$ cat src/rtl/rsc_frame_encoder.sv
// rsc_frame_encoder: LTE constituent RSC encoder (g0=13, g1=15 octal)
// with three-word trellis termination and valid/ready on both sides.
module rsc_frame_encoder #(
    parameter int K   = 40,
    parameter int M   = 6,
    parameter int AMP = 8
) (
    input  logic         clk_i,
    input  logic         rst_i,
    input  logic         en_i,
    input  logic         start_i,
    input  logic         in_valid_i,
    output logic         in_ready_o,
    input  logic         in_bit_i,
    output logic         out_valid_o,
    input  logic         out_ready_i,
    output logic         out_b1_o,
    output logic         out_b2_o,
    output logic [M-1:0] out_ba1_o,
    output logic [M-1:0] out_ba2_o,
    output logic         out_term_o,
    output logic         out_last_o,
    output logic         busy_o,
    output logic         frame_done_o
);

    localparam int CW = (K > 1) ? $clog2(K) : 1;

    localparam logic [1:0] S_IDLE  = 2'd0;
    localparam logic [1:0] S_ENC   = 2'd1;
    localparam logic [1:0] S_TERM  = 2'd2;
    localparam logic [1:0] S_FLUSH = 2'd3;

    localparam logic [M-1:0] LLR_P = M'(AMP);
    localparam logic [M-1:0] LLR_N = M'(-AMP);
    localparam logic [CW-1:0] CNT_LAST = CW'(K - 1);

    logic [1:0]    state_q, state_d;
    logic [2:0]    s_q, s_d;
    logic [CW-1:0] cnt_q, cnt_d;
    logic [1:0]    tcnt_q, tcnt_d;
    logic          valid_q, valid_d;
    logic          b1_q, b1_d;
    logic          b2_q, b2_d;
    logic          term_q, term_d;
    logic          last_q, last_d;
    logic          done_q, done_d;
    logic [M-1:0]  ba1_q, ba1_d;
    logic [M-1:0]  ba2_q, ba2_d;

    logic slot_free;
    logic out_xfer;
    logic in_rdy;
    logic a_enc;
    logic load;
    logic nb1, nb2, nterm, nlast;

    assign slot_free = !valid_q || out_ready_i;
    assign out_xfer  = en_i && valid_q && out_ready_i;
    assign in_rdy    = en_i && (state_q == S_ENC) && slot_free;
    // s_q = {s1, s2, s3}; feedback a = u ^ s2 ^ s3
    assign a_enc     = in_bit_i ^ s_q[1] ^ s_q[0];

    // Next-state: frame FSM, trellis, counters and the one-word output slot
    always_comb begin
        state_d = state_q;
        s_d     = s_q;
        cnt_d   = cnt_q;
        tcnt_d  = tcnt_q;
        valid_d = valid_q;
        b1_d    = b1_q;
        b2_d    = b2_q;
        term_d  = term_q;
        last_d  = last_q;
        done_d  = done_q;
        ba1_d   = ba1_q;
        ba2_d   = ba2_q;
        load    = 1'b0;
        nb1     = 1'b0;
        nb2     = 1'b0;
        nterm   = 1'b0;
        nlast   = 1'b0;
        if (en_i) begin
            done_d = 1'b0;
            if (out_xfer) begin
                valid_d = 1'b0;
            end
            case (state_q)
                S_IDLE: begin
                    if (start_i) begin
                        state_d = S_ENC;
                        s_d     = 3'b000;
                        cnt_d   = '0;
                    end
                end
                S_ENC: begin
                    if (in_valid_i && slot_free) begin
                        load  = 1'b1;
                        nb1   = in_bit_i;
                        nb2   = a_enc ^ s_q[2] ^ s_q[0];
                        s_d   = {a_enc, s_q[2], s_q[1]};
                        cnt_d = cnt_q + 1'b1;
                        if (cnt_q == CNT_LAST) begin
                            state_d = S_TERM;
                            tcnt_d  = 2'd0;
                        end
                    end
                end
                S_TERM: begin
                    if (slot_free) begin
                        load   = 1'b1;
                        nb1    = s_q[1] ^ s_q[0];
                        nb2    = s_q[2] ^ s_q[0];
                        nterm  = 1'b1;
                        nlast  = (tcnt_q == 2'd2);
                        s_d    = {1'b0, s_q[2], s_q[1]};
                        tcnt_d = tcnt_q + 2'd1;
                        if (tcnt_q == 2'd2) begin
                            state_d = S_FLUSH;
                        end
                    end
                end
                default: begin
                    if (out_xfer && last_q) begin
                        state_d = S_IDLE;
                        done_d  = 1'b1;
                    end
                end
            endcase
            if (load) begin
                valid_d = 1'b1;
                b1_d    = nb1;
                b2_d    = nb2;
                term_d  = nterm;
                last_d  = nlast;
                ba1_d   = nb1 ? LLR_N : LLR_P;
                ba2_d   = nb2 ? LLR_N : LLR_P;
            end
        end
    end

    // State registers with synchronous active-high reset
    always_ff @(posedge clk_i) begin
        if (rst_i) begin
            state_q <= S_IDLE;
            s_q     <= 3'b000;
            cnt_q   <= '0;
            tcnt_q  <= 2'd0;
            valid_q <= 1'b0;
            b1_q    <= 1'b0;
            b2_q    <= 1'b0;
            term_q  <= 1'b0;
            last_q  <= 1'b0;
            done_q  <= 1'b0;
            ba1_q   <= '0;
            ba2_q   <= '0;
        end else begin
            state_q <= state_d;
            s_q     <= s_d;
            cnt_q   <= cnt_d;
            tcnt_q  <= tcnt_d;
            valid_q <= valid_d;
            b1_q    <= b1_d;
            b2_q    <= b2_d;
            term_q  <= term_d;
            last_q  <= last_d;
            done_q  <= done_d;
            ba1_q   <= ba1_d;
            ba2_q   <= ba2_d;
        end
    end

    assign in_ready_o   = in_rdy;
    assign out_valid_o  = valid_q && en_i;
    assign out_b1_o     = b1_q;
    assign out_b2_o     = b2_q;
    assign out_ba1_o    = ba1_q;
    assign out_ba2_o    = ba2_q;
    assign out_term_o   = term_q;
    assign out_last_o   = last_q;
    assign busy_o       = (state_q != S_IDLE);
    assign frame_done_o = done_q;

endmodule

$ cat config.mk
export PLATFORM = asap7
export DESIGN_NAME = rsc_frame_encoder
export DESIGN_NICKNAME = d
export VERILOG_FILES = /design/src/rtl/rsc_frame_encoder.sv
export SDC_FILE = /design/constraint.sdc
export NUM_CORES = 1
export LEC_CHECK = 0
export BUFFER_PORTS_ARGS = -buffer_cell BUFx3_ASAP7_75t_R
export CAP_MARGIN = 5
export CORE_MARGIN = 3
export CORE_UTILIZATION = 40
export CORNER = BC
export DETAILED_ROUTE_END_ITERATION = 12
export PLACE_DENSITY_LB_ADDON = 0.08
export SYNTH_ARGS = -nofsm -noshare
export SYNTH_HDL_FRONTEND = slang
export SYNTH_SLANG_ARGS = --single-unit
$ cat constraint.sdc
# times in ps, capacitances in fF
create_clock -name clk_i -period 230 [get_ports clk_i]
set_input_delay 11.5 -clock clk_i [delete_from_list [all_inputs] [get_ports clk_i]]
set_output_delay 11.5 -clock clk_i [all_outputs]
set_load 10 [all_outputs]
======== Word level (Yosys, flattened, before mapping) ========
Cells that the tools add are included.
storage, ports and cells
  bits in registers ....................... 31
  output and inout bits ................... 20
cells by class
  $add $sub $neg .......................... 2
  equal/unequal tests ..................... 9
  multiplexer cells ....................... 39
  bitwise operators ....................... 6
  reduce and logical (&&, ||, !) cells .... 22
operator list
  kind                   count
  $mux W6                4
  $mux W2                9
  $mux W1                16
  $pmux W6 S2            1
  $reduce_and A5 Y1      2
  $mux W3                3
  $pmux W3 S3            1
  $reduce_bool A2 Y1     4
  $reduce_and A7 Y1      1
  $add A6 B1 Y6 const B  1
  $eq A6 B6 Y1 const B   1
  $logic_and A1 B1 Y1    6
  $ne A2 B2 Y1 const B   3
  $pmux W1 S2            3
  $pmux W2 S3            1
  $xor A1 B1 Y1          6
  $eq A2 B2 Y1 const B   2
  $ne A2 B1 Y1 const B   2
  $pmux W2 S2            1
  $reduce_and A2 Y1      2
  $reduce_and A4 Y1      1
  $reduce_bool A4 Y1     1
  $reduce_bool A3 Y1     1
  $reduce_or A3 Y1       1
  5 further kinds        5

======== Depth between registers and ports, before layout ========
Gate-level depths: netlist of the first run.
  depth in word-level cells ............... 8
  mapped depth ............................ 7

======== Least setup slack after synthesis of the first run ========
Ideal clock, no wire load.
  path kind ............................... reg2reg
  from .................................... register state_q[1]
  to ...................................... register cnt_q[1]
  setup time .............................. 15.0 ps
  data arrival time ....................... 165.9 ps
  required time ........................... 215.0 ps
  path slack .............................. 49.1 ps
  cell stages (with the launch flop) ...... 7
  path through ............................ DFFHQNx1 BUFx12f NAND2x2 OA21x2 AND3x1 XNOR2x2 AND2x2
on the way
  longest elaborated chain between the ends .. 3
  elaborated cells between the ends (all ways) .. 7
  those cells by class .................... eq/ne: 3; mux: 1; reduce/logical: 3
ends and longest elaborated chain
  item                                                  RTL line  text
  start, declared                                       38        logic [1:0] state_q, state_d;
  start signal, assigned                                158       state_q <= state_d;
  $eq A2 B1 Y1 or $logic_not A2 Y1 (tied branches)      88        case (state_q)
  $ne A2 B1 Y1 (no line), or another cell as far along  --
  $reduce_and A4 Y1 (no line)                           --
  end signal, assigned                                  160       cnt_q <= cnt_d;
  end, declared                                         40        logic [CW-1:0] cnt_q, cnt_d;
Several ways; a longest one is shown, not always the timed one.
A chain may end at the register's enable or synchronous reset.

======== Final worst setup path of the first run ========
  from .................................... register state_q[0]
  to ...................................... output in_ready_o
on the way
  longest elaborated chain between the ends .. 3
ends and longest elaborated chain
  item                               RTL line  text
  $eq A2 B1 Y1                       60        assign in_rdy = en_i && (state_q == S_ENC) && slot_free;
  $logic_and A1 B1 Y1 (2 in series)  60
  end, declared                      13        output logic in_ready_o,
No other way between the ends.

==> out/results.env, run 1 <==
SYNTH_ADDER_AREA_SHARE_PCT=0
DETAILROUTE.VIA_COUNT=1231
POWER_PER_CELL_AREA_nW_PER_UM2=12420
WORST_SLEW_MARGIN_REL_PCT=74.60
FILLER_CELL_COUNT=234
CTS_TREE='done'
POWER_SWITCHING_W=0.00008095
INSERTEDDIODECOUNT=0
TIMING_HOLD_VIOLATIONS_FINAL=0
DRT-WIRELENGTH-PER-CELL_UM=1.835
CTS_INSERTED_BUFFERS=3
PATH_CELLS='INVx1 -> AND2x2 -> AND3x1 -> BUFx3'
POST_SYNTH_XOR_AREA_FRACTION_PCT=7.137
LAYOUT.CELLS.MOST_COMMON='BUFx3_ASAP7_75t_R'
NUMBER_OF_STANDARD_CELLS_AFTER_SYNTHESIS=145
CHIPWIDTH_UM=12.70
FIRST_PASS_GRT_WIRE_LENGTH_UM=584
POST_ROUTE_CELLS_DRIVE_ABOVE_1_SHARE_PCT=38.75
TIMING_WORST_SETUP_PATH_TYPE='reg2out'
IO_BUFFERS=20
CTS.SINK_COUNT=20
GP_ROUTABILITY_CONGESTION=0.4780
ROUTED_WIRELENGTH_UM=378
MULTIINPUTGATEAREA_SQ_UM=9.769
SEQ_POWER_SHARE_PCT=54.8
SETUP_VIOLATIONS=0
DRT_PASS1_ITERATIONS=3
SIGNAL_ARRIVAL_TIME_AT_THE_WORST_ENDPOINT_PS=192
PLACE.DETAILED.HPWL_UM=309.2
FLOW.AREA_GROWTH_FROM_SYNTHESIS_PCT=13.14
CTS.PATH.MAX_BUFFERS=2
SYNTH_COMPOUND_AREA_SHARE_PCT=20.92
TNS_PS=0
CLK-INSERTION-DELAY-LATE_PS=34
YS_SEQ_ELEMENTS=20
HP-CLASS='in2reg'
POSTROUTEANTENNANETS=0
POWER.SHARE.SWITCHING_PCT=32.04
CLOCK_TREE.HTREE_LEVEL_COUNT=1
GRT.OVERFLOW.TOTAL=0
SYN_AREA_PER_CELL_SQ_UM=0.1240
CP_TOP_FAMILY='flip-flops'
DIE_HEIGHT_UM=12.70
SYNTH.DISTINCT_CELLS=31
DETAIL_ROUTE.DRC_VIOLATIONS=0
ROWS=23
CLOCKPOWERSHARE_PCT=22.3
TIMING.FINAL.MAX_SLEW_VIOLATIONS=0
FP.COREAREA_SQ_UM=41.25
SYN_AREA_SQ_UM=17.98
CTS_SETUP_BUFFERS=0
RSZ0062_AT_GRT='false'
SYNTH_SEQUENTIAL_AREA_RATIO_PCT=32.44
CRIT_FANOUT=12
NUMBER_OF_MAX_CAP_VIOLATIONS=0
CTS.CLK_SLEW.WORST_PATHS_PS=25
SIMPLE_GATE_SHARE_OF_THE_SYNTHESIZED_AREA_PCT=26.28
TIMING.CRITICAL_PATH.SLOWEST_STAGE_CELL='DFFHQNx1_ASAP7_75t_R'
IO-PIN-COUNT=27
DESIGN.DIE.AREA_SQ_UM=161.4
LAYOUT.NETS=169
YS.WARNINGS.COUNT=1
LAYOUT.CELLS.MOST_COMMON_LIST='BUFx3_ASAP7_75t_R (21), DFFHQNx1_ASAP7_75t_R (20), INVx1_ASAP7_75t_R (17)'
FF_LATCH_AREA_SQ_UM=5.832
TRACK_USAGE_PCT=2.802
P_INT_W=0.0001717
WORST_SETUP_PATH_END_KIND='primary output'
MAX_FREQ_MHz=4903
TIMING.CRITICAL_PATH.BUF_INV=2
SETUP.WORST_PATH.START_CLASS='register'
TIGHTEST_SLEW_PS=81.29
DETAIL_ROUTE.ITER0.VIOLATIONS=47
FIRST_GLOBAL_VIAS=1149
P_COMB_SHARE_PCT=22.9
DOMINANT_COMBINATIONAL_CELL_FAMILY_BY_AREA_AFTER_SYNTHESIS='simple AND/OR/NAND/NOR gates'
STATIC-LEAKAGE-POWER_nW=12.63
CTS-ROOT-BUF='BUFx2_ASAP7_75t_R'
GRT_START_MAX_NET_PINS=13
IR_WORST_VDD_V=0.003375
CLOCK-SKEW-FINAL_PS=3.068
WORST_PATH_LARGEST_CELL_DELAY_PS=68
MIN_PERIOD_OVER_PERIOD_PCT=88.68
OUTCOME='complete, no violations'
FINAL.HOLD.WORST_SLACK_PS=0.9400
REQUIRED_PS=219
TIMING.FINAL.CRIT_PERIOD_PS=204.0
VIASPERCELL=5.976
INITIAL_CORE_UTIL_PCT=43.58
layer usage:
| metal | vias to the layer above | GRT usage [%] | wire length [um] |
|---|---|---|---|
| M7 | - | 0 | 0 |
| M6 | 0 | 0 | 0 |
| M5 | 2 | 1.011 | 19 |
| M4 | 19 | 1.990 | 42 |
| M3 | 56 | 5.066 | 168 |
| M2 | 648 | 5.680 | 147 |
| M1 | 506 | - | - |
cell type report:
class	count	area share, %
inverter	18	4.229
timing repair buffer	24	10.11
multi-input combinational	89	48.03
clock buffer	3	1.075
sequential	20	28.67
tap	46	6.595
tie	6	1.290
cells in the mapped netlist (all sizes together):
library cell / instances / area, sq um
NAND2: 7 / 0.6707
OR4: 5 / 0.5249
AOI21: 5 / 0.5832
NOR3: 1 / 0.1604
AND4: 4 / 0.4228
AO221: 3 / 0.4374
AND2: 14 / 1.225
XOR2: 3 / 0.4811
OA21: 6 / 0.6124
OR3: 6 / 0.5249
OA211: 2 / 0.2333
AND5: 1 / 0.1166
NOR2: 4 / 0.3499
DFFHQN: 20 / 5.832
XNOR2: 5 / 0.8019
OAI22: 4 / 0.5832
TIELO: 1 / 0.04374
OAI21: 3 / 0.3499
AND3: 6 / 0.5249
BUF: 17 / 1.473
AO21: 5 / 0.4374
OR5: 1 / 0.1166
INV: 18 / 0.8602
AOI211: 3 / 0.5249
OR2: 1 / 0.08748
sequential cells by signal, summed over array words and instances (netlist names):
register      cells
out_ba1_o         1
s_q               3
state_q           2
out_ba2_o         2
valid_q           1
out_term_o        1
frame_done_o      1
cnt_q             6
out_last_o        1
tcnt_q            2
power groups by stage:
stage	Sequential [W]	Combinational [W]	Clock (W)
2_1_floorplan	0.000142	0.0000511	0
3_3_place_gp	0.000144	0.0000568	0
3_5_place_dp	0.000144	0.0000571	0
4_1_cts	0.000138	0.0000582	0.0000580
5_1_grt	0.000139	0.0000603	0.0000604
6_report	0.000138	0.0000579	0.0000563
logic make-up after synthesis:
kind of cell           Yosys count
flip-flops                      20
buffers and inverters           35
AND/OR/NAND/NOR                 50
XOR/XNOR                         8
other                            1
AO/OA/AOI/OAI                   31
final timing paths:
path                      from            to  slack (ps)  cells past startpoint
setup / recovery    state_q[0]    in_ready_o          26                      4
hold reg to reg   out_ba2_o[3]  out_ba2_o[3]          38                      1
setup reg to reg    state_q[1]    state_q[1]          33                      5
hold / removal           rst_i     tcnt_q[1]         0.9                      3
metrics by stage:
step	setup WS (ps)	util (%)	power, W	area [sq um]	instances
2_1_floorplan	49.06	-	0.0001928	18.20	150
3_3_place_gp	39.07	48.25	0.0002006	19.90	200
3_5_place_dp	37.08	48.25	0.0002009	19.90	200
4_1_cts	24.76	49.31	0.0002547	20.34	206
5_1_grt	20.41	49.31	0.0002595	20.34	206
6_report	26.04	49.31	0.0002526	20.34	206
worst register-to-register path, stage by stage (launching register included):
cell	delay [ps]
DFFHQNx1_ASAP7_75t_R	74
NOR3x1_ASAP7_75t_R	28
AND2x2_ASAP7_75t_R	20
OR4x1_ASAP7_75t_R	31
OR3x1_ASAP7_75t_R	24
AOI211x1_ASAP7_75t_R	10
repair_timing:
item                      4_1_cts  5_1_grt
resized for setup               0        0
hold buffers                    3        0
hold endpoints to repair        8        0
Note: power is estimated with default switching activity, not from simulation.
==> run 2, diff against run 1 <==
Settings changed: CORE_UTILIZATION 40 to 55.
Clock period 230 ps to 190 ps, I/O delays scaled along.
==> out/results.env, run 2 (synthesis results as in run 1) <==
DETAIL_ROUTE.ITER0.VIOLATIONS=17
STATIC-LEAKAGE-POWER_nW=14.00
POWER_PER_CELL_AREA_nW_PER_UM2=15200
CTS_TREE='done'
DRT_PASS1_ITERATIONS=2
WORST-R2R-CELL-COUNT=6
FIRST_GLOBAL_VIAS=1208
FP.COREAREA_SQ_UM=30.62
CLOCK-SKEW-FINAL_PS=3.732
ROUTE.LAYER.M2.WL_UM=134
DETAIL_ROUTE.DRC_VIOLATIONS=0
SETUP.WORST_PATH.START_CLASS='register'
TRACK_USAGE_PCT=3.233
REQUIRED_PS=181
CLK-INSERTION-DELAY-LATE_PS=35
CTS.CLK_SLEW.WORST_PATHS_PS=26
WORST-R2R-SETUP-SLACK_PS=12
CRIT_FANOUT=9
NUMBER_OF_MAX_CAP_VIOLATIONS=0
TIMING_HOLD_VIOLATIONS_FINAL=0
CHIPWIDTH_UM=11.72
MIN_PERIOD_OVER_PERIOD_PCT=96.69
IR_WORST_VDD_V=0.01057
BIGGESTREGSBYFLOPS='cnt_q (6), s_q (3)'
GRT.OVERFLOW.TOTAL=0
DRT-WIRELENGTH-PER-CELL_UM=1.760
CTS.SINK_COUNT=20
FINAL.HOLD.WORST_SLACK_PS=4.145
LARGEST_REGISTER='cnt_q'
CTS_INSERTED_BUFFERS=3
TOTAL_M4_WIRELENGTH_AFTER_DETAILED_ROUTING_UM=43
TIMING.CRITICAL_PATH.FROM='state_q[0]'
ROWS=20
DESIGN.DIE.AREA_SQ_UM=137.3
PATH_CELLS='BUFx6f -> INVx1 -> AND2x2 -> AND3x1 -> BUFx3'
LAYOUT.CELLS.MOST_COMMON_LIST='BUFx3_ASAP7_75t_R (22), DFFHQNx1_ASAP7_75t_R (20), INVx1_ASAP7_75t_R (17)'
ENDPOINT='in_ready_o'
FINAL_CORE_UTILIZATION_PCT=68.76
POWER_CONSUMPTION_W=0.0003200
IO_BUFFERS=20
SIGNAL_ARRIVAL_TIME_AT_THE_WORST_ENDPOINT_PS=174
SETUP_VIOLATIONS=0
TNS_PS=0
WORST_SLEW_MARGIN_REL_PCT=81.89
LAYOUT.NETS=176
CTS-ROOT-BUF='BUFx2_ASAP7_75t_R'
ROUTED_WIRELENGTH_UM=366
WORST_PATH_LARGEST_CELL_DELAY_PS=47
POST_ROUTE_CELLS_DRIVE_ABOVE_1_SHARE_PCT=41.67
VIASPERCELL=6.197
CP_TOP_FAMILY='buffers and inverters'
RSZ0062_AT_GRT='false'
TIMING.CRITICAL_PATH.BUF_INV=3
INSERTEDDIODECOUNT=0
DIE_HEIGHT_UM=11.72
TIMING.FINAL.CRIT_PERIOD_PS=183.7
IO-PIN-COUNT=27
POSTROUTEANTENNANETS=0
TIMING.FINAL.MAX_SLEW_VIOLATIONS=0
OUTCOME='complete, no violations'
TIMING.CRITICAL_PATH.DEPTH=5
HP-CLASS='in2reg'
RR_STARTPOINT='valid_q'
M3_LENGTH_UM=165
TIMING.CRITICAL_PATH.SLOWEST_STAGE_CELL='DFFHQNx1_ASAP7_75t_R'
POST-ROUTE-CELL-AREA_SQ_UM=21.05
WORST_SETUP_PATH_END_KIND='primary output'
CTS_SETUP_BUFFERS=0
CTS.PATH.MAX_BUFFERS=2
LARGEST_REGISTER_FFS=6
TIGHTEST_SLEW_PS=57.96
PLACE.DETAILED.HPWL_UM=296.4
FLOW.AREA_GROWTH_FROM_SYNTHESIS_PCT=17.11
MAX_FREQ_MHz=5443
INITIAL_CORE_UTIL_PCT=58.71
GRT_START_MAX_NET_PINS=13
LAYOUT.CELLS.MOST_COMMON='BUFx3_ASAP7_75t_R'
CLOCK_TREE.HTREE_LEVEL_COUNT=1
FIRST_PASS_GRT_WIRE_LENGTH_UM=575
TIMING.RR.END='cnt_q[2]'
DETAILROUTE.VIA_COUNT=1289
TIMING_WORST_SETUP_PATH_TYPE='reg2out'
GP_ROUTABILITY_CONGESTION=0.4799
DPL-INSTANCE-AREA_SQ_UM=20.40
HIGHEST-SIGNAL-LAYER='M5'
## run 2: cell count changes in the layout (fill, tap and decap cells not counted)
cell                previous run  this run
BUFx2_ASAP7_75t_R              6         8
INVx3_ASAP7_75t_R              0         1
BUFx3_ASAP7_75t_R             21        22
BUFx6f_ASAP7_75t_R             0         4
## run 2: timing repair
action                                 4_1_cts  5_1_grt
resized for setup                            0        0
hold buffers                                 5        0
endpoints found under the hold margin        9        0
## run 2: layout make-up
class	count	area, sq um
clock buffer	3	0.2187
clock inverter	1	0.07290
fill	161	9.564
inverter	18	0.8602
multi-input combinational	89	9.769
sequential	20	5.832
tap	40	1.166
tie	6	0.2624
timing repair buffer	31	2.872
## run 2: worst min path at each step
| stage | slack (ps) | end | start | depth (start not counted) |
|---|---|---|---|---|
| finish | 4 | frame_done_o | en_i | 3 |
| global route | 4 | frame_done_o | en_i | 3 |
| CTS | 4 | frame_done_o | en_i | 3 |
| detailed placement | 25 | out_ba2_o[3] | rst_i | 2 |
| global placement | 26 | cnt_q[4] | rst_i | 2 |
| floorplan | 19 | valid_q | out_ready_i | 2 |
## run 2: worst min-delay path: cells and delay by family
family,cells,cell delay (ps)
simple gates,1,10
compound gates,1,16
buf+inv,1,16
## run 2: routing by layer
layer / up-vias / GRT usage, %
M7: - / 0
M6: 0 / 0
M3: 75 / 6.101
M2: 677 / 6.727
M4: 16 / 1.629
M1: 521 / -
M5: 0 / 1.320
## run 2: per-stage QoR
| stage | instances | setup slack, ps |
|---|---|---|
| detailed placement | 199 | 12.05 |
| global route | 208 | 0.6290 |
| global placement | 199 | 14.83 |
| CTS | 208 | 5.957 |
| finish | 208 | 6.289 |
| floorplan | 150 | 9.057 |
## run 2: where the power goes
group | total [W] | internal, W | leakage, nW | switching (W)
sequential | 0.000165 | 0.000162 | 3.29 | 0.00000278
clock | 0.0000773 | 0.0000245 | 0.179 | 0.0000528
combinational | 0.0000778 | 0.0000282 | 10.5 | 0.0000496
==> run 3, diff against run 2 <==
Settings changed: PLACE_DENSITY from default to 0.8, PLACE_DENSITY_LB_ADDON 0.08 to default.
==> out/results.env, run 3 (synthesis results as in run 1) <==
LAYOUT.CELLS.MOST_COMMON_LIST='BUFx3_ASAP7_75t_R (28), DFFHQNx1_ASAP7_75t_R (19), INVx1_ASAP7_75t_R (17)'
TIMING_WORST_SETUP_PATH_TYPE='reg2out'
PLACE_WS_PS=7.343
WORST_SLEW_MARGIN_REL_PCT=82.15
POST-ROUTE-WORST-SETUP-SLACK_PS=9.400
LAYOUT.NETS=179
CTS_TREE='done'
TIGHTEST_SLEW_PS=57.13
HP-CLASS='in2reg'
TOTAL_M4_WIRELENGTH_AFTER_DETAILED_ROUTING_UM=32
IR_WORST_VDD_V=0.008717
INSERTEDDIODECOUNT=0
FLOW.AREA_GROWTH_FROM_SYNTHESIS_PCT=17.92
CTS-ROOT-BUF='BUFx2_ASAP7_75t_R'
POWER_PER_CELL_AREA_nW_PER_UM2=15540
FIRST_GLOBAL_VIAS=1230
DESIGN.DIE.AREA_SQ_UM=137.3
LAYOUT.CELLS.MOST_COMMON='BUFx3_ASAP7_75t_R'
STATIC-LEAKAGE-POWER_nW=14.03
MIN_PERIOD_OVER_PERIOD_PCT=95.05
CLOCK_TREE.HTREE_LEVEL_COUNT=1
TRACK_USAGE_PCT=3.288
REQUIRED_PS=181
P_COMB_SHARE_PCT=23.7
HOLD_PATH_DEPTH=4
DIE_HEIGHT_UM=11.72
GP_ROUTABILITY_CONGESTION=0.4847
POWER_SWITCHING_W=0.0001043
ROUTED_WIRELENGTH_UM=372
ROWS=20
WORST-R2R-SETUP-SLACK_PS=10
CTS.PATH.MAX_BUFFERS=2
TNS_PS=0
ROUTE.LAYER.M2.WL_UM=126
LARGEST_REGISTER_FFS=6
FILLER_CELL_COUNT=165
POWER.SHARE.SWITCHING_PCT=31.66
DETAIL_ROUTE.ITER0.VIOLATIONS=24
IO_BUFFERS=20
FP.COREAREA_SQ_UM=30.62
NUMBER_OF_MAX_CAP_VIOLATIONS=0
SETUP.WORST_PATH.START_CLASS='register'
FINISH.CELL_COUNT_WITHOUT_FILLERS=211
DRT_PASS1_ITERATIONS=2
WORST-R2R-CELL-COUNT=5
HOLD-PATH-ENDPOINT='valid_q'
CLK-INSERTION-DELAY-LATE_PS=35
CTS.CLK_SLEW.WORST_PATHS_PS=26
M3_LENGTH_UM=191
SETUP_VIOLATIONS=0
POST_ROUTE_CELLS_DRIVE_ABOVE_1_SHARE_PCT=43.27
GRT.OVERFLOW.TOTAL=0
CLOCKPOWERSHARE_PCT=26.0
CTS_INSERTED_BUFFERS=3
HP-START='out_ready_i'
WORST_SETUP_PATH_END_KIND='primary output'
MAX_FREQ_MHz=5537
OUTCOME='complete, no violations'
INITIAL_CORE_UTIL_PCT=58.71
RR_STARTPOINT='cnt_q[2]'
CTS.SINK_COUNT=20
POSTROUTEANTENNANETS=0
BIGGESTREGSBYFLOPS='cnt_q (6), s_q (3)'
GRT_START_MAX_NET_PINS=12
NUMPLACEDINSTANCES=199
TIMING.CRITICAL_PATH.FROM='state_q[0]'
DETAIL_ROUTE.DRC_VIOLATIONS=0
VIASPERCELL=6.109
RSZ0062_AT_GRT='false'
CHIPWIDTH_UM=11.72
FIRST_PASS_GRT_WIRE_LENGTH_UM=584
DETAILROUTE.VIA_COUNT=1289
TIMING.RR.END='tcnt_q[0]'
CRIT_FANOUT=8
DRT-WIRELENGTH-PER-CELL_UM=1.763
P_INT_W=0.0002251
TIMING.FINAL.CRIT_PERIOD_PS=180.6
LARGEST_REGISTER='cnt_q'
PLACE.DETAILED.HPWL_UM=305.1
SIGNAL_ARRIVAL_TIME_AT_THE_WORST_ENDPOINT_PS=171
IO-PIN-COUNT=27
TIMING.FINAL.MAX_SLEW_VIOLATIONS=0
TIMING_HOLD_VIOLATIONS_FINAL=0
SEQ_POWER_SHARE_PCT=50.3
CLOCK-SKEW-FINAL_PS=2.590
[run 3: cell types whose count changed in the layout (fill, tap and decap cells not counted)]
cell | previous run | this run
BUFx6f_ASAP7_75t_R | 4 | 1
DFFHQNx2_ASAP7_75t_R | 0 | 1
BUFx4f_ASAP7_75t_R | 0 | 1
DFFHQNx1_ASAP7_75t_R | 20 | 19
BUFx3_ASAP7_75t_R | 22 | 28
INVx3_ASAP7_75t_R | 1 | 0
[run 3: layout make-up]
type | instances | area [sq um] | area share (%)
Clock buffer | 4 | 0.3353 | 1.582
Inverter | 18 | 0.8602 | 4.058
Multi-Input combinational cell | 89 | 9.769 | 46.08
Sequential cell | 20 | 5.847 | 27.58
Tap cell | 40 | 1.166 | 5.502
Tie cell | 6 | 0.2624 | 1.238
Timing Repair Buffer | 34 | 2.960 | 13.96
[run 3: power by group through the flow]
stage	combinational, W	clock (W)	sequential [W]
2_1_floorplan	0.0000618	0	0.000172
3_3_place_gp	0.0000708	0	0.000173
3_5_place_dp	0.0000712	0	0.000173
4_1_cts	0.0000737	0.0000856	0.000167
5_1_grt	0.0000809	0.0000891	0.000166
6_report	0.0000779	0.0000857	0.000166
[run 3: repair_timing]
item,4_1_cts,5_1_grt
gates cloned,0,0
endpoints found under the setup margin,1,1
endpoints found under the hold margin,9,0
resized for setup,1,0
hold buffers,5,0
setup buffers,0,3
[run 3: worst max-delay path: stages, from the launching register on]
cell and delay (ps):
DFFHQNx2_ASAP7_75t_R 56, INVx1_ASAP7_75t_R 20, AND2x2_ASAP7_75t_R 18, AND3x1_ASAP7_75t_R 18
BUFx3_ASAP7_75t_R 21
[run 3: how the worst max path moves through the flow]
| stage | to | slack (ps) | depth (start not counted) |
|---|---|---|---|
| floorplan | cnt_q[1] | 9 | 6 |
| global placement | state_q[1] | 11 | 4 |
| detailed placement | state_q[1] | 7 | 4 |
| CTS | in_ready_o | 0.6 | 4 |
| global route | in_ready_o | 5 | 4 |
| finish | in_ready_o | 9 | 4 |
[run 3: layer usage]
layer | up-vias | share of wire [%] | GRT usage (%)
M7 | - | 0 | 0
M6 | 0 | 0 | 0
M5 | 0 | 5.6 | 1.379
M4 | 20 | 8.6 | 1.280
M3 | 74 | 51 | 6.978
M2 | 668 | 34 | 6.258
M1 | 527 | - | -
[run 3: metrics by stage]
stage               instance area [sq um]  util (%)   power, W  hold slack, ps
floorplan                           18.20         -  0.0002334           19.01
global placement                    20.22     66.05  0.0002436           25.36
detailed placement                  20.22     66.05  0.0002442           25.47
CTS                                 20.94     68.38  0.0003261           8.175
global route                        21.20     69.24  0.0003360           9.255
finish                              21.20     69.24  0.0003294           9.143
